`src/rtl/vec_rev_pkg.sv`:
```
// Shared definitions for the vec_rev_stream block.
// - mode_t: per-word permutation selector carried alongside each input word.
// - MODE_*: the four permutation encodings.
// - state_t: handshake occupancy, encoded as {out_valid, skid_valid}.
package vec_rev_pkg;

  typedef logic [1:0] mode_t;

  localparam mode_t MODE_PASS        = 2'b00;
  localparam mode_t MODE_BITREV      = 2'b01;
  localparam mode_t MODE_BYTESWAP    = 2'b10;
  localparam mode_t MODE_BITREV_BYTE = 2'b11;

  // Encoding matches the register pair it is derived from, so the state is
  // a pure relabelling of existing flops rather than an extra register.
  typedef enum logic [1:0] {
    ST_EMPTY = 2'b00,
    ST_ONE   = 2'b10,
    ST_FULL  = 2'b11
  } state_t;

endpackage

```
`src/rtl/vec_rev_map.sv`:
```
// Combinational word permutation.
// Ports:
//   in_data  [WIDTH-1:0]  word to permute
//   in_mode  [1:0]        permutation select (see vec_rev_pkg)
//   out_data [WIDTH-1:0]  permuted word
module vec_rev_map
  import vec_rev_pkg::*;
#(
  parameter int WIDTH = 32
) (
  input  logic [WIDTH-1:0] in_data,
  input  logic [1:0]       in_mode,
  output logic [WIDTH-1:0] out_data
);

  localparam int NBYTES = WIDTH / 8;

  always_comb begin
    // NOTE: assigning a default first means every path writes out_data, so
    // no latch can be inferred whatever the case/loop structure below does.
    out_data = in_data;
    case (mode_t'(in_mode))
      MODE_PASS: out_data = in_data;
      MODE_BITREV: begin
        for (int i = 0; i < WIDTH; i++) begin
          out_data[i] = in_data[WIDTH-1-i];
        end
      end
      MODE_BYTESWAP: begin
        for (int k = 0; k < NBYTES; k++) begin
          out_data[8*k +: 8] = in_data[8*(NBYTES-1-k) +: 8];
        end
      end
      MODE_BITREV_BYTE: begin
        for (int k = 0; k < NBYTES; k++) begin
          for (int b = 0; b < 8; b++) begin
            out_data[8*k+b] = in_data[8*k+7-b];
          end
        end
      end
      default: out_data = in_data;
    endcase
  end

endmodule

```
`src/rtl/vec_rev_stream.sv`:
```
// Streaming word permuter with a registered output stage and one-entry skid
// buffer, plus a running count of completed output transfers.
// Ports:
//   clk, reset              rising-edge clock, synchronous active-high reset
//   in_data/in_mode         input word and its permutation select
//   in_valid/in_ready       upstream handshake (in_ready is flop-driven)
//   out_data/out_valid      permuted word from the output register
//   out_ready               downstream accept
//   xfer_count              output transfers modulo 2^COUNT_W
module vec_rev_stream
  import vec_rev_pkg::*;
#(
  parameter int WIDTH   = 32,
  parameter int COUNT_W = 16
) (
  input  logic               clk,
  input  logic               reset,
  input  logic [WIDTH-1:0]   in_data,
  input  logic [1:0]         in_mode,
  input  logic               in_valid,
  output logic               in_ready,
  output logic [WIDTH-1:0]   out_data,
  output logic               out_valid,
  input  logic               out_ready,
  output logic [COUNT_W-1:0] xfer_count
);

  if ((WIDTH % 8) != 0 || WIDTH < 8) begin : g_bad_width
    $error("vec_rev_stream: WIDTH must be a multiple of 8 and at least 8");
  end

  logic [WIDTH-1:0] mapped;
  logic [WIDTH-1:0] skid_data;
  logic             skid_valid;
  logic             in_xfer;
  logic             out_xfer;
  state_t           state;

  // Permute on the way in so the mode travels with its word and later mode
  // changes cannot touch anything already accepted.
  vec_rev_map #(.WIDTH(WIDTH)) u_map (
    .in_data  (in_data),
    .in_mode  (in_mode),
    .out_data (mapped)
  );

  assign state    = state_t'({out_valid, skid_valid});
  assign in_ready = !skid_valid;
  assign in_xfer  = in_valid && in_ready;
  assign out_xfer = out_valid && out_ready;

  // NOTE: sequential state uses non-blocking assignments so every register
  // samples the pre-edge values, independent of statement order.
  always_ff @(posedge clk) begin
    if (reset) begin
      out_valid  <= 1'b0;
      out_data   <= '0;
      skid_valid <= 1'b0;
      xfer_count <= '0;
      // NOTE: skid_data is pure storage qualified by skid_valid, so it is
      // deliberately left out of reset.
    end else begin
      if (out_xfer) begin
        xfer_count <= xfer_count + 1'b1;
      end
      case (state)
        ST_EMPTY: begin
          if (in_xfer) begin
            out_data  <= mapped;
            out_valid <= 1'b1;
          end
        end
        ST_ONE: begin
          if (in_xfer && !out_xfer) begin
            skid_data  <= mapped;
            skid_valid <= 1'b1;
          end else if (in_xfer && out_xfer) begin
            out_data <= mapped;
          end else if (out_xfer) begin
            out_valid <= 1'b0;
          end
        end
        ST_FULL: begin
          // in_ready is low here, so only the output side can move.
          if (out_xfer) begin
            out_data   <= skid_data;
            skid_valid <= 1'b0;
          end
        end
        default: begin
          // {0,1} is unreachable; fall back to empty.
          out_valid  <= 1'b0;
          skid_valid <= 1'b0;
        end
      endcase
    end
  end

endmodule

```
`config.mk`:
```
export PLATFORM = ihp-sg13g2
export DESIGN_NAME = vec_rev_stream
export DESIGN_NICKNAME = d
export VERILOG_FILES = /design/src/rtl/vec_rev_pkg.sv /design/src/rtl/vec_rev_map.sv /design/src/rtl/vec_rev_stream.sv
export SDC_FILE = /design/constraint.sdc
export NUM_CORES = 1
export LEC_CHECK = 0
export BUFFER_PORTS_ARGS = -buffer_cell sg13g2_buf_4
export CORE_ASPECT_RATIO = 0.75
export CORE_MARGIN = 17
export CORE_UTILIZATION = 51
export CTS_CLUSTER_DIAMETER = 40
export DETAILED_ROUTE_END_ITERATION = 8
export GPL_ROUTABILITY_DRIVEN = 0
export HOLD_SLACK_MARGIN = 0.05
export PLACE_DENSITY = 0.78
export SYNTH_ARGS = -nofsm -noshare
export SYNTH_HDL_FRONTEND = slang
export SYNTH_SLANG_ARGS = --single-unit
export TNS_END_PERCENT = 1
```
`constraint.sdc`:
```
create_clock -name clk -period 1.1 [get_ports clk]
set_clock_uncertainty 0.15 [all_clocks]
set_input_delay 0.22 -clock clk [delete_from_list [all_inputs] [get_ports clk]]
set_output_delay 0.22 -clock clk [all_outputs]
set_load 0.02 [all_outputs]
```
`ihp-sg13g2_excerpts/config.mk`:
```
# Some lines of ihp-sg13g2/config.mk
# The design's config.mk overrides what is set with ?=.
export DONT_USE_CELLS += \
sg13g2_lgcp_1 \
sg13g2_sighold \
sg13g2_slgcp_1 \
sg13g2_dfrbp_2
export IO_PLACER_V ?= Metal2
export IO_PLACER_H ?= Metal3
export CORE_MARGIN ?= 17.5
export PLACE_DENSITY ?= 0.65
export MIN_ROUTING_LAYER    ?= Metal2
export MAX_ROUTING_LAYER    ?= Metal5
```
`ihp-sg13g2_excerpts/tech.lef`:
```
# Some lines of ihp-sg13g2/lef/sg13g2_tech.lef
LAYER Metal2
  TYPE ROUTING ;
  DIRECTION VERTICAL ;
  PITCH 0.48 ;
  WIDTH 0.20 ;
END Metal2
LAYER Metal3
  TYPE ROUTING ;
  DIRECTION HORIZONTAL ;
  PITCH 0.42 ;
  WIDTH 0.20 ;
END Metal3
LAYER Metal4
  TYPE ROUTING ;
  DIRECTION VERTICAL ;
  PITCH 0.48 ;
  WIDTH 0.20 ;
END Metal4
LAYER Metal5
  TYPE ROUTING ;
  DIRECTION HORIZONTAL ;
  PITCH 0.42 ;
  WIDTH 0.20 ;
END Metal5
# Some lines of ihp-sg13g2/lef/sg13g2_stdcell.lef
SITE CoreSite
  CLASS CORE ;
  SIZE 0.48 BY 3.78 ;
END CoreSite
```
`ihp-sg13g2_excerpts/setRC.tcl`:
```
# Some lines of ihp-sg13g2/setRC.tcl
# Resistance in kohm and capacitance in pF, per um of wire. Final timing uses extracted values instead.
set_layer_rc -layer Metal2 -resistance 2.53519E-03 -capacitance 1.69121E-04
set_layer_rc -layer Metal3 -resistance 1.54329E-03 -capacitance 1.82832E-04
set_layer_rc -layer Metal4 -resistance 6.31424E-04 -capacitance 1.66454E-04
set_layer_rc -layer Metal5 -resistance 6.84051E-04 -capacitance 8.57431E-05
set_wire_rc -signal -resistance 2.07259E-03 -capacitance 1.73072E-04
set_wire_rc -clock -resistance 2.48603E-03 -capacitance 1.44812E-04
```
`ihp-sg13g2_excerpts/cells.lib`:
```
/* Excerpt of the cell library that the flow read, with its values unchanged. Cells: for some kinds
   of gate, the type with the most total area after synthesis (run 1). It also covers part of the
   worst setup path after synthesis (run 1). Delay tables are given for some arcs of that path, cut
   to the rows and columns near its slews and loads. Of an arc's conditions, only those that set its
   delay on the path are kept. The other tables are samples, cut to their first index points. Other
   cells, attributes and tables are omitted. */
/* ihp-sg13g2/lib/sg13g2_stdcell_typ_1p20V_25C.lib */
library (sg13g2_stdcell_typ_1p20V_25C) {
  delay_model : table_lookup;
  capacitive_load_unit (1,pf);
  leakage_power_unit : "1pW";
  time_unit : "1ns";
  voltage_unit : "1V";
  nom_temperature : 25;
  nom_voltage : 1.2;
  operating_conditions (sg13g2_stdcell_typ_1p20V_25C) {
    process : 1;
    temperature : 25;
    voltage : 1.2;
  }
  power_lut_template (POWER_7x7ds1) {
    variable_1 : input_transition_time;
    variable_2 : total_output_net_capacitance;
  }
  lu_table_template (TIMING_DELAY_7x7ds1) {
    variable_1 : input_net_transition;
    variable_2 : total_output_net_capacitance;
  }
  power_lut_template (passive_POWER_7x1ds1) {
    variable_1 : input_transition_time;
  }
  cell (sg13g2_a221oi_1) {
    area : 14.5152;
    cell_leakage_power : 157.856;
    pin (Y) {
      direction : "output";
      function : "!((A1*A2)+(B1*B2)+C1)";
    }
    pin (A1) {
      direction : "input";
      capacitance : 0.00296655;
      rise_capacitance : 0.00294125;
      fall_capacitance : 0.00299185;
    }
    pin (A2) {
      direction : "input";
      capacitance : 0.00300247;
      rise_capacitance : 0.00305076;
      fall_capacitance : 0.00295419;
    }
    pin (B1) {
      direction : "input";
      capacitance : 0.00292453;
      rise_capacitance : 0.00291621;
      fall_capacitance : 0.00293285;
    }
    pin (B2) {
      direction : "input";
      capacitance : 0.00302059;
      rise_capacitance : 0.00308525;
      fall_capacitance : 0.00295594;
    }
    pin (C1) {
      direction : "input";
      capacitance : 0.0028559;
      rise_capacitance : 0.00293337;
      fall_capacitance : 0.00277843;
    }
  }
  cell (sg13g2_buf_8) {
    area : 23.5872;
    pin (X) {
      direction : "output";
      function : "A";
      timing () {
        related_pin : "A";
        timing_sense : positive_unate;
        timing_type : combinational;
        cell_rise (TIMING_DELAY_7x7ds1) {
          index_1 ("0.0966, 0.174, 0.3294");
          index_2 ("0.001, 0.1872");
          values ( \
            "0.0936785, 0.167695", \
            "0.118276, 0.194256", \
            "0.153844, 0.234287" \
          );
        }
      }
    }
    pin (A) {
      direction : "input";
      capacitance : 0.00856578;
      rise_capacitance : 0.00870885;
      fall_capacitance : 0.00842272;
    }
  }
  cell (sg13g2_dfrbpq_1) {
    area : 48.9888;
    cell_leakage_power : 510.516;
    pin (Q) {
      direction : "output";
      function : "IQ";
      timing () {
        related_pin : "CLK";
        timing_sense : non_unate;
        timing_type : rising_edge;
        cell_rise (TIMING_DELAY_7x7ds1) {
          index_1 ("0.0186, 0.0966, 0.174");
          index_2 ("0.0234, 0.039, 0.0648");
          values ( \
            "0.221556, 0.264872, 0.336742", \
            "0.259702, 0.303134, 0.374646", \
            "0.28525, 0.328671, 0.400172" \
          );
        }
      }
    }
    pin (CLK) {
      direction : "input";
      capacitance : 0.00276968;
      rise_capacitance : 0.00296935;
      fall_capacitance : 0.00253673;
      internal_power () {
        rise_power (passive_POWER_7x1ds1) {
          index_1 ("0.0186, 0.0966, 0.174");
          values ( \
            "0.0110468, 0.0106605, 0.0106869" \
          );
        }
      }
    }
    pin (D) {
      direction : "input";
      capacitance : 0.00141962;
      rise_capacitance : 0.00140953;
      fall_capacitance : 0.00142972;
    }
    pin (RESET_B) {
      direction : "input";
      capacitance : 0.00508666;
      rise_capacitance : 0.00509659;
      fall_capacitance : 0.00507838;
    }
    ff (IQ,IQN) {
      clear : "RESET_B'";
      clocked_on : "CLK";
      next_state : "D";
    }
  }
  cell (sg13g2_mux2_1) {
    area : 18.144;
    pin (X) {
      direction : "output";
      function : "(!S*A0)+(S*A1)";
      timing () {
        related_pin : "S";
        timing_sense : negative_unate;
        timing_type : combinational;
        when : "(A0 * !A1)";
        cell_fall (TIMING_DELAY_7x7ds1) {
          index_1 ("0.0186, 0.0966");
          index_2 ("0.001, 0.0234, 0.039");
          values ( \
            "0.138607, 0.204684, 0.240811", \
            "0.171992, 0.237997, 0.274246" \
          );
        }
      }
    }
    pin (A0) {
      direction : "input";
      capacitance : 0.00278055;
      rise_capacitance : 0.00282301;
      fall_capacitance : 0.00273808;
    }
    pin (A1) {
      direction : "input";
      capacitance : 0.00288461;
      rise_capacitance : 0.0029269;
      fall_capacitance : 0.00284232;
    }
    pin (S) {
      direction : "input";
      capacitance : 0.00505031;
      rise_capacitance : 0.00509659;
      fall_capacitance : 0.00500403;
    }
  }
  cell (sg13g2_mux4_1) {
    area : 38.1024;
    cell_leakage_power : 464.975;
    pin (X) {
      direction : "output";
      function : "(A0*(!S0*!S1))+(A1*(S0*!S1))+(A2*(!S0*S1))+(A3*(S0*S1))";
      internal_power () {
        related_pin : "S1";
        rise_power (POWER_7x7ds1) {
          index_1 ("0.0186, 0.0966, 0.174");
          index_2 ("0.001, 0.0234");
          values ( \
            "0.00743647, 0.00773567", \
            "0.00772987, 0.00809227", \
            "0.00800182, 0.00827592" \
          );
        }
      }
    }
    pin (A0) {
      direction : "input";
      capacitance : 0.0027824;
      rise_capacitance : 0.00282588;
      fall_capacitance : 0.00273892;
    }
    pin (A1) {
      direction : "input";
      capacitance : 0.00275974;
      rise_capacitance : 0.00280055;
      fall_capacitance : 0.00271894;
    }
    pin (A2) {
      direction : "input";
      capacitance : 0.00278105;
      rise_capacitance : 0.0028228;
      fall_capacitance : 0.0027393;
    }
    pin (A3) {
      direction : "input";
      capacitance : 0.00284281;
      rise_capacitance : 0.00288339;
      fall_capacitance : 0.00280222;
    }
    pin (S0) {
      direction : "input";
      capacitance : 0.00824878;
      rise_capacitance : 0.00983066;
      fall_capacitance : 0.0066669;
    }
    pin (S1) {
      direction : "input";
      capacitance : 0.00501805;
      rise_capacitance : 0.0050733;
      fall_capacitance : 0.0049628;
    }
  }
  cell (sg13g2_nand2_1) {
    area : 7.2576;
    cell_leakage_power : 81.2456;
    pin (Y) {
      direction : "output";
      function : "!(A*B)";
    }
    pin (A) {
      direction : "input";
      capacitance : 0.00288593;
      rise_capacitance : 0.00292764;
      fall_capacitance : 0.00284422;
    }
    pin (B) {
      direction : "input";
      capacitance : 0.00297812;
      rise_capacitance : 0.00309603;
      fall_capacitance : 0.0028602;
    }
  }
  cell (sg13g2_nand2b_2) {
    area : 14.5152;
    pin (Y) {
      direction : "output";
      function : "!(!A_N*B)";
      timing () {
        related_pin : "B";
        timing_sense : negative_unate;
        timing_type : combinational;
        cell_fall (TIMING_DELAY_7x7ds1) {
          index_1 ("0.0186, 0.0966, 0.174");
          index_2 ("0.001, 0.0468, 0.078");
          values ( \
            "0.0274965, 0.129096, 0.195818", \
            "0.0485484, 0.170376, 0.237851", \
            "0.0602434, 0.206255, 0.277839" \
          );
        }
      }
    }
    pin (A_N) {
      direction : "input";
      capacitance : 0.00219968;
      rise_capacitance : 0.00223209;
      fall_capacitance : 0.00216728;
    }
    pin (B) {
      direction : "input";
      capacitance : 0.00561566;
      rise_capacitance : 0.00570838;
      fall_capacitance : 0.00552294;
    }
  }
  cell (sg13g2_nor3_2) {
    area : 16.3296;
    pin (Y) {
      direction : "output";
      function : "!(A+B+C)";
      timing () {
        related_pin : "C";
        timing_sense : negative_unate;
        timing_type : combinational;
        cell_rise (TIMING_DELAY_7x7ds1) {
          index_1 ("0.0186, 0.0966");
          index_2 ("0.001, 0.0468");
          values ( \
            "0.0462979, 0.253526", \
            "0.0695274, 0.282839" \
          );
        }
      }
    }
    pin (A) {
      direction : "input";
      capacitance : 0.00575969;
      rise_capacitance : 0.00569391;
      fall_capacitance : 0.00582547;
    }
    pin (B) {
      direction : "input";
      capacitance : 0.0057518;
      rise_capacitance : 0.00575015;
      fall_capacitance : 0.00575344;
    }
    pin (C) {
      direction : "input";
      capacitance : 0.00557185;
      rise_capacitance : 0.00574315;
      fall_capacitance : 0.00540054;
    }
  }
}
```
=== Use of the excerpt's cells after synthesis (run 1) ===
{| class="wikitable"
|+ Instances and area
! cell !! count !! total area (um2)
|-
| dfrbpq_1 || 82 || 4017.1
|-
| mux4_1 || 32 || 1219.3
|-
| mux2_1 || 32 || 580.6
|-
| a221oi_1 || 32 || 464.5
|-
| nand2_1 || 38 || 275.8
|-
| buf_8 || 7 || 165.1
|-
| nor3_2 || 1 || 16.3
|-
| nand2b_2 || 1 || 14.5
|-
| types not in the excerpt (22) || 164 || 1480.6
|-
| all cells || 389 || 8233.7
|}

=== Cell delays on the worst setup path before layout (run 1) ===
No wires, ideal clock.

* Path type: register -> register
* Clock arrival at the launching flip-flop: 0.0000 ns

{| class="wikitable"
|+ Arc by arc
! cell !! timing arc !! edges !! slew at the input (ns) !! load (pF) !! cell delay (ns) !! arrival at the output (ns)
|-
| dfrbpq_1 || CLK -> Q || rise -> rise || 0.0000 || 0.0287 || 0.2272 || 0.2272
|-
| buf_8 || A -> X || rise -> rise || 0.1244 || 0.0281 || 0.1134 || 0.3406
|-
| nand2b_2 || B -> Y || rise -> fall || 0.0322 || 0.0113 || 0.0548 || 0.3953
|-
| nor3_2 || C -> Y || fall -> rise || 0.0487 || 0.0363 || 0.2169 || 0.6122
|-
| buf_8 || A -> X || rise -> rise || 0.2592 || 0.0510 || 0.1588 || 0.7710
|-
| mux2_1 || S -> X || rise -> fall || 0.0483 || 0.0014 || 0.1526 || 0.9236
|}

* Arrival: 0.9236 ns
* Required time: 0.8281 ns
* Slack: -0.0955 ns

==> results of run 1 <==
critical path, delay by kind of cell, from the launching register on:
| kind | cells | cell delay, ps |
|---|---|---|
| xor+xnor | 1 | 130 |
| buf+inv | 2 | 240 |
| flops | 1 | 220 |
| simple gates | 3 | 350 |
state kept, by name, indices dropped and copies added (netlist names):
| register | count |
|---|---|
| out_valid | 1 |
| xfer_count | 16 |
| skid_data | 32 |
| skid_valid | 1 |
| out_data | 32 |
metal layers:
layer   vias to the layer above  GRT usage, %
Metal2                     1759          25.1
Metal5                        -             0
Metal4                        3         0.275
Metal3                      126          14.5
Metal1                     1965             -
metrics by stage:
step | hold WS [ps] | utilization, % | total power, uW
5_1_grt | 89.6 | 78.0 | 9450
4_1_cts | 72.1 | 77.1 | 9160
2_1_floorplan | 150 | - | 5400
3_5_place_dp | 154 | 69.2 | 5870
6_report | 94.0 | 78.0 | 9160
3_3_place_gp | 149 | 69.2 | 5830
final timing paths:
kind	start	slack (ps)	to	cells past startpoint
setup / recovery	out_valid$_SDFFE_PP0P_	-110	xfer_count[10]$_SDFFE_PP0P_	6
hold / removal	reset	90	xfer_count[14]$_SDFFE_PP0P_	3
setup reg to reg	out_valid$_SDFFE_PP0P_	-110	xfer_count[10]$_SDFFE_PP0P_	6
hold reg to reg	out_data[11]$_SDFFE_PP0P_	160	out_data[11]$_SDFFE_PP0P_	2
cell usage in the layout (no fill, tap or decap), types with 15 or more instances in the layout:
| cell type | instances |
|---|---|
| a21oi_1 | 30 |
| nor2_1 | 15 |
| buf_1 | 42 |
| buf_4 | 93 |
| mux4_1 | 32 |
| dfrbpq_1 | 78 |
| tiehi | 82 |
| inv_1 | 53 |
| nand2_1 | 37 |
| buf_8 | 31 |
| mux2_1 | 32 |
| a221oi_1 | 32 |
| buf_16 | 20 |
| buf_2 | 22 |
timing repair:
action / in CTS / in global routing
gates cloned: 0 / 0
hold buffers: 3 / 0
setup endpoints to repair: 73 / 85
endpoints found under the hold margin: 2 / 0
resized for setup: 37 / 19
setup buffers: 7 / 6
pin swaps: 30 / 14
cell type report:
| cell class | instances | area, um2 |
|---|---|---|
| inverters | 40 | 230 |
| flip-flops and latches | 82 | 4020 |
| fillers | 566 | 3410 |
| multi-input cells | 230 | 3620 |
| repair buffers | 194 | 2790 |
| clock inverters | 14 | 76.2 |
| tie cells | 82 | 595 |
| clock buffers | 17 | 749 |
cell families after synthesis:
family / Yosys count
AO/OA/AOI/OAI: 69
XOR/XNOR: 14
buffers and inverters: 76
flip-flops: 82
multiplexers: 64
other: 1
AND/OR/NAND/NOR: 83
where the power goes:
part	switching (uW)	total, uW	internal (uW)
logic	477	1140	662
clock network	1010	3220	2210
registers	183	4800	4620
==> results.cfg, run 1 <==
[timing]
setup_tns_ps = -2620
rsz0062_at_grt = yes
timing.final.crit_share_pct = 110
setup_violations = 71
max_freq_ghz = 0.827
slew_violations = 0
worst_pin_slew_ps = 192
drv_fanout = 1
finalHoldViolCount = 0
min_period_ps = 1210
relSlewSlack_pct = 92.3
worst_slack_ps = -110

[synthesis]
yosys_most_used_dff = dfrbpq_1
yosysMostFrequentCell = dfrbpq_1
synth_comb_area_leader = multiplexers
syn_area_per_cell_um2 = 21.2
synth_compound_area_share_pct = 9.72
syn_inst = 389
synth-seq-area-share_pct = 48.8
synthMuxAreaShare_pct = 21.9
ys_types = 30
yosys-top-cells-count = 82 x dfrbpq_1, 39 x inv_1, 38 x nand2_1
synth-seq-cells = 82
synth_top_area_share_pct = 48.8
synth-xor-area-share_pct = 2.47
synth_top_area_cell = dfrbpq_1
netlist_area_um2 = 8230
ys_warn_count = 1
synthSimpleGateAreaFrac_pct = 8.48
synthTopCellsByArea = dfrbpq_1 49%, mux4_1 15%, mux2_1 7.1%

[floorplanning]
die_area_um2 = 26000
ioPinCount = 88
fp.dieW_um = 181
fp.dieH_um = 144
core_region_area_um2 = 15500
rows = 28
start_util_pct = 53.1
tapCellCount = 0

[hold_path]
hold_path_class = in2reg

[grt]
antenna_found_initial = 0
grt_pass1_wl_mm = 28.7
track_usage_pct = 9.63
grt_pass1_vias = 4008
grt_overflow = 0
grt_max_degree = 17

[routing]
vias_per_cell = 5.85
vias = 3853
drtPass1Iterations = 4
wl_per_cell_um = 28.4
wl_metal3_mm = 7.74
route.metal4.wl_um = 717
top_layer = Metal5
drtAntennaViolNets = 0
remaining_drc_errors = 0
drtIter0Drc = 282
metal2Wirelength_mm = 10.2
wirelength_mm = 18.7

[job]
drv_cap = 0

[worst_setup_path]
cp_data_arrival_time_ps = 1240
crit_slowest_cell = dfrbpq_2
crit_chain = nand4_1 -> buf_4 -> buf_1 -> nor4_2 -> xnor2_1 -> nor2_1
critPathLaunchType = register
slowest_delay_ps = 220
crit_required_ps = 1130
crit_fanout = 8
crit_path_end_kind = register
path_class = reg2reg

[power]
power.static_leakage_uw = 0.337
p_per_area_nw_per_um2 = 758
ir_worst_vdd_mv = 11.8

[placement]
place_area_um2 = 10700
dpl.hpwl_mm = 13.7
dp_cells = 612
place_ws_ps = -193
place.port_buffers = 87

[clock_network]
cts_root_buffer = buf_8
clk_latency_ps = 300
clk_pin_slew_worst_paths_ps = 30
clk_path_buf_depth = 2
cts_inserted_buffers = 17
cts_tree = done
clock-sinks = 82
cts.htree.levels = 4

[outcome]
violations = fanout limit, setup timing
status = finished, violations left

[final_layout]
diodes = 0
final_cells = 659
area_growth_pct = 46.8
fin_area_um2 = 12100
nets = 685
drive_above_1_share_pct = 29.0
Power figures use the tool's default switching activity.
==> run 2, diff against run 1 <==
CELL_PAD_IN_SITES_DETAIL_PLACEMENT = 2   (was default)
CELL_PAD_IN_SITES_GLOBAL_PLACEMENT = 2   (was default)
CORE_UTILIZATION = 36   (was 51)
PLACE_DENSITY = default   (was 0.78)
PLACE_DENSITY_LB_ADDON = 0.1   (was default)
RECOVER_POWER = 50   (was default)
==> run 2 against run 1 <==
  * The run still ends with fanout limit, setup timing unresolved
  * Critical path depth is the same
  * Clock-buffer cell count is the same
  * Worst setup slack lost 12 ps
  * Via count shrank 3.9%
  * Die area grew 32%
  * Power grew 0.57%
  * Global-route usage shrank 1.6 points
  * Largest cell class unchanged
  * Largest power group unchanged
==> results.cfg, run 2 (synthesis results as in run 1) <==
[worst_setup_path]
cp_data_arrival_time_ps = 1200
timing.rr.end = out_data[2]$_SDFFE_PP0P_
crit_required_ps = 1080
crit_fanout = 8
r2r_setup_slack_ps = -120
r2r_cells = 6
path_class = reg2reg
timing.rr.start = out_valid$_SDFFE_PP0P_
crit_path_end_kind = register
critPathLaunchType = register

[grt]
grt_pass1_vias = 4244
antenna_found_initial = 0
track_usage_pct = 8.07
grt_overflow = 0
grt_pass1_wl_mm = 31.0
grt_max_degree = 17

[final_layout]
top_regs = out_data (32), skid_data (32), xfer_count (16)
nets = 686
drive_above_1_share_pct = 30.2
diodes = 0
area_growth_pct = 48.7
layout_commonest_cell = buf_4
final_cell_mix = 94 x buf_4, 82 x tiehi, 76 x dfrbpq_1
utilization_pct = 54.7

[hold_path]
hold_path_class = in2reg
hold_start = out_ready
holdPathStages = 4
hold_end = out_valid$_SDFFE_PP0P_

[timing]
slew_violations = 0
relSlewSlack_pct = 91.6
worst_slack_ps = -121
drv_fanout = 1
finalHoldViolCount = 0
whs_ps = 82.8
min_period_ps = 1220
rsz0062_at_grt = yes
max_freq_ghz = 0.819
setup_tns_ps = -2970
setup_violations = 73
worst_pin_slew_ps = 210
timing.final.crit_share_pct = 111

[clock_network]
clk_path_buf_depth = 2
clock-sinks = 82
cts_tree = done
cts_root_buffer = buf_8
cts_inserted_buffers = 17
clk_latency_ps = 300
cts.htree.levels = 4
clk_pin_slew_worst_paths_ps = 30

[routing]
wl_metal3_mm = 7.85
drtAntennaViolNets = 0
vias_per_cell = 5.61
wl_per_cell_um = 30.5
vias = 3702
drtPass1Iterations = 4
top_layer = Metal4
route.metal4.wl_um = 195
wirelength_mm = 20.1
metal2Wirelength_mm = 12.1
drtIter0Drc = 124
remaining_drc_errors = 0

[job]
drv_cap = 0

[floorplanning]
rows = 34
tapCellCount = 0
ioPinCount = 88
die_area_um2 = 34400
start_util_pct = 36.8
fp.dieW_um = 209
core_region_area_um2 = 22400
fp.dieH_um = 165

[power]
combinationalPowerShare_pct = 12.6
ir_worst_vdd_mv = 16.9
switching_share_pct = 18.5
power.static_leakage_uw = 0.732
p_sw_uw = 1710
seqPwrFrac_pct = 52.1
intPower_uw = 7510
clkPwrFrac_pct = 35.3
fin_total_pwr_uw = 9210
p_per_area_nw_per_um2 = 752

[placement]
place.port_buffers = 87
dpl.hpwl_mm = 15.4
place_ws_ps = -191

[outcome]
status = finished, violations left
violations = fanout limit, setup timing
run 2: changes by cell type in the layout (fill, tap and decap cells not counted), sizes merged:
| cell | delta |
|---|---|
| buf | +1 |
| dlygate4sd2 | +1 |
| dlygate4sd3 | -1 |
run 2: layer usage:
layer / global-route usage, % / vias to the layer above
Metal5: 0 / -
Metal2: 21.8 / 1711
Metal4: 0.0525 / 0
Metal1: - / 1972
Metal3: 11.6 / 19
run 2: power by group through the flow:
stage                     clock network, uW  logic (uW)  registers, uW
after CTS                              3310        1140           4800
final                                  3250        1160           4800
after global placement                    0        1050           4810
after global routing                   3460        1270           4830
after floorplan                           0         586           4810
after detailed placement                  0        1090           4820
run 2: timing repair:
action                                  in CTS  in global routing
hold endpoints to repair                     3                  0
pin swaps                                   31                 17
resized for setup                           49                 19
setup buffers                                2                  2
hold buffers                                 3                  0
endpoints found under the setup margin      84                 89
cloned                                       0                  0
run 2: worst max path at each step:
stage | start | endpoint | slack, ps
detailed placement | out_ready | xfer_count[10]$_SDFFE_PP0P_ | -190
global route | out_valid$_SDFFE_PP0P_ | out_data[2]$_SDFFE_PP0P_ | -170
CTS | skid_valid$_SDFFE_PP0P_ | skid_data[0]$_DFFE_PP_ | -120
global placement | in_valid | skid_data[18]$_DFFE_PP_ | -150
finish | out_valid$_SDFFE_PP0P_ | out_data[2]$_SDFFE_PP0P_ | -120
floorplan | out_valid$_SDFFE_PP0P_ | skid_data[4]$_DFFE_PP_ | -70
run 2: final cells by class:
cell class	count	area [um2]
clock buffer	17	749
clock inverter	14	76.2
fill	1298	10100
inverter	40	230
multi-input combinational	230	3630
sequential	82	4030
tie	82	595
timing repair buffer	195	2940
run 2: worst max-delay path, cell delays in order (launching register included):
cell	delay [ps]
dfrbpq_2	220
buf_1	100
and2_2	140
buf_16	100
buf_8	80
a21oi_1	70
a221oi_1	190
run 2: per-stage QoR:
stage,instances,cell area (um2)
floorplan,470,8820
global placement,622,10800
detailed placement,622,10800
CTS,658,12100
global route,660,12200
finish,660,12200
==> run 3, diff against run 2 <==
--- a/config.mk
+++ b/config.mk
@@ -12,3 +12,3 @@
 export CORE_MARGIN = 17
-export CORE_UTILIZATION = 36
+export CORE_UTILIZATION = 40
 export CTS_CLUSTER_DIAMETER = 40
==> constraint.sdc (replaced) <==
create_clock -name clk -period 1.15 [get_ports clk]
set_clock_uncertainty 0.15 [all_clocks]
set_input_delay 0.23 -clock clk [delete_from_list [all_inputs] [get_ports clk]]
set_output_delay 0.23 -clock clk [all_outputs]
set_load 0.1 [all_outputs]
==> run 3 against run 2 <==
  * The run still ends with fanout limit, setup timing unresolved
  * Cell count is 3.8% lower
  * Power fell by 0.70%
  * Clock power is 3% lower
  * Hold slack improved by 7.7 ps
  * Critical endpoint is now out_data[3]$_SDFFE_PP0P_
==> results.cfg, run 3 (synthesis results as in run 1) <==
[final_layout]
area_growth_pct = 44.3
top_regs = out_data (32), skid_data (32), xfer_count (16)
multi_input_area_um2 = 3610
final_cell_mix = 92 x buf_4, 82 x tiehi, 68 x dfrbpq_1
nets = 661
diodes = 0
drive_above_1_share_pct = 30.6
fillCellCount = 1082
seq_area_um2 = 4040
utilization_pct = 59.5
layout_commonest_cell = buf_4

[worst_setup_path]
path_class = reg2reg
cp_data_arrival_time_ps = 1210
r2r_setup_slack_ps = -80
timing.rr.end = out_data[3]$_SDFFE_PP0P_
critPathLaunchType = register
crit_required_ps = 1130
timing.rr.start = skid_valid$_SDFFE_PP0P_
crit_path_end_kind = register
crit_fanout = 7
r2r_cells = 6

[timing]
slew_violations = 0
setup_violations = 71
rsz0062_at_grt = yes
relSlewSlack_pct = 90.6
worst_slack_ps = -76.4
worst_pin_slew_ps = 235
whs_ps = 90.5
min_period_ps = 1230
timing.final.crit_share_pct = 107
drv_fanout = 1
finalHoldViolCount = 0
max_freq_ghz = 0.815

[job]
drv_cap = 0

[clock_network]
cts_inserted_buffers = 17
cts_tree = done
clk_path_buf_depth = 2
clock-sinks = 82
cts.htree.levels = 4
clk_pin_slew_worst_paths_ps = 30
cts_root_buffer = buf_8
clk_latency_ps = 300

[floorplanning]
die_area_um2 = 31600
core_region_area_um2 = 20000
start_util_pct = 41.2
fp.dieW_um = 200
rows = 32
tapCellCount = 0
ioPinCount = 88
fp.dieH_um = 158

[routing]
wl_metal3_mm = 8.64
wirelength_mm = 22.0
vias = 3843
vias_per_cell = 6.05
remaining_drc_errors = 0
drtAntennaViolNets = 0
drtIter0Drc = 209
metal2Wirelength_mm = 13.1
route.metal4.wl_um = 273
drtPass1Iterations = 4
wl_per_cell_um = 34.7

[outcome]
status = finished, violations left
violations = fanout limit, setup timing

[grt]
track_usage_pct = 9.59
grt_pass1_vias = 4253
grt_max_degree = 17
grt_pass1_wl_mm = 33.4
grt_overflow = 0
antenna_found_initial = 0

[placement]
place.port_buffers = 87
dpl.hpwl_mm = 15.6

[hold_path]
holdPathStages = 3
hold_end = xfer_count[1]$_SDFFE_PP0P_
hold_path_class = in2reg
hold_start = reset

[power]
power.static_leakage_uw = 0.607
ir_worst_vdd_mv = 12.1
p_per_area_nw_per_um2 = 770
[run 3: timing repair]
action,4_1_cts,5_1_grt
pin swaps,13,37
setup buffers,6,3
endpoints found under the setup margin,74,83
gates resized for setup,34,24
hold buffers,1,0
gates cloned,0,0
endpoints found under the hold margin,1,0
[run 3: worst max-delay path by stage]
stage | from | to | slack, ps | depth (start not counted)
2_1_floorplan | out_valid$_SDFFE_PP0P_ | skid_data[4]$_DFFE_PP_ | -170 | 5
3_3_place_gp | out_ready | xfer_count[11]$_SDFFE_PP0P_ | -90 | 7
3_5_place_dp | out_ready | xfer_count[11]$_SDFFE_PP0P_ | -230 | 7
4_1_cts | out_valid$_SDFFE_PP0P_ | out_valid | -40 | 2
5_1_grt | skid_valid$_SDFFE_PP0P_ | out_data[3]$_SDFFE_PP0P_ | -170 | 6
6_report | skid_valid$_SDFFE_PP0P_ | out_data[3]$_SDFFE_PP0P_ | -80 | 6
[run 3: through the flow]
stage          total power (uW)  instance area [um2]  instances  TNS (ps)  setup slack [ps]
4_1_cts                    9130                11700        632      -733             -37.1
6_report                   9150                11900        635     -2490             -76.4
5_1_grt                    9440                11900        635     -7630              -171
3_5_place_dp               5930                10600        594     -7180              -231
3_3_place_gp               5870                10600        594     -3350             -85.1
2_1_floorplan              5470                 8850        470     -8760              -165
[run 3: worst max-delay path, cell delays in order, from the launching register on]
cell      delay [ps]
dfrbpq_1         220
or2_1            100
nand3_1           80
buf_4            100
buf_4            110
buf_2            110
a221oi_1         190
[run 3: layout make-up]
cell class | count | area share (%)
Multi-Input combinational cell | 230 | 30.4
Inverter | 40 | 1.94
Clock inverter | 14 | 0.641
Clock buffer | 17 | 6.31
Sequential cell | 82 | 34.0
Tie cell | 82 | 5.01
Timing Repair Buffer | 170 | 21.7
[run 3: routing by layer]
layer   global-route usage (%)  share of wire (%)
Metal2                    26.7                 60
Metal5                       0                  0
Metal3                    13.4                 39
Metal4                       0                1.2
[run 3: where the power goes]
group / internal [uW] / switching (uW)
registers: 4420 / 179
clock network: 2120 / 1040
logic: 607 / 784
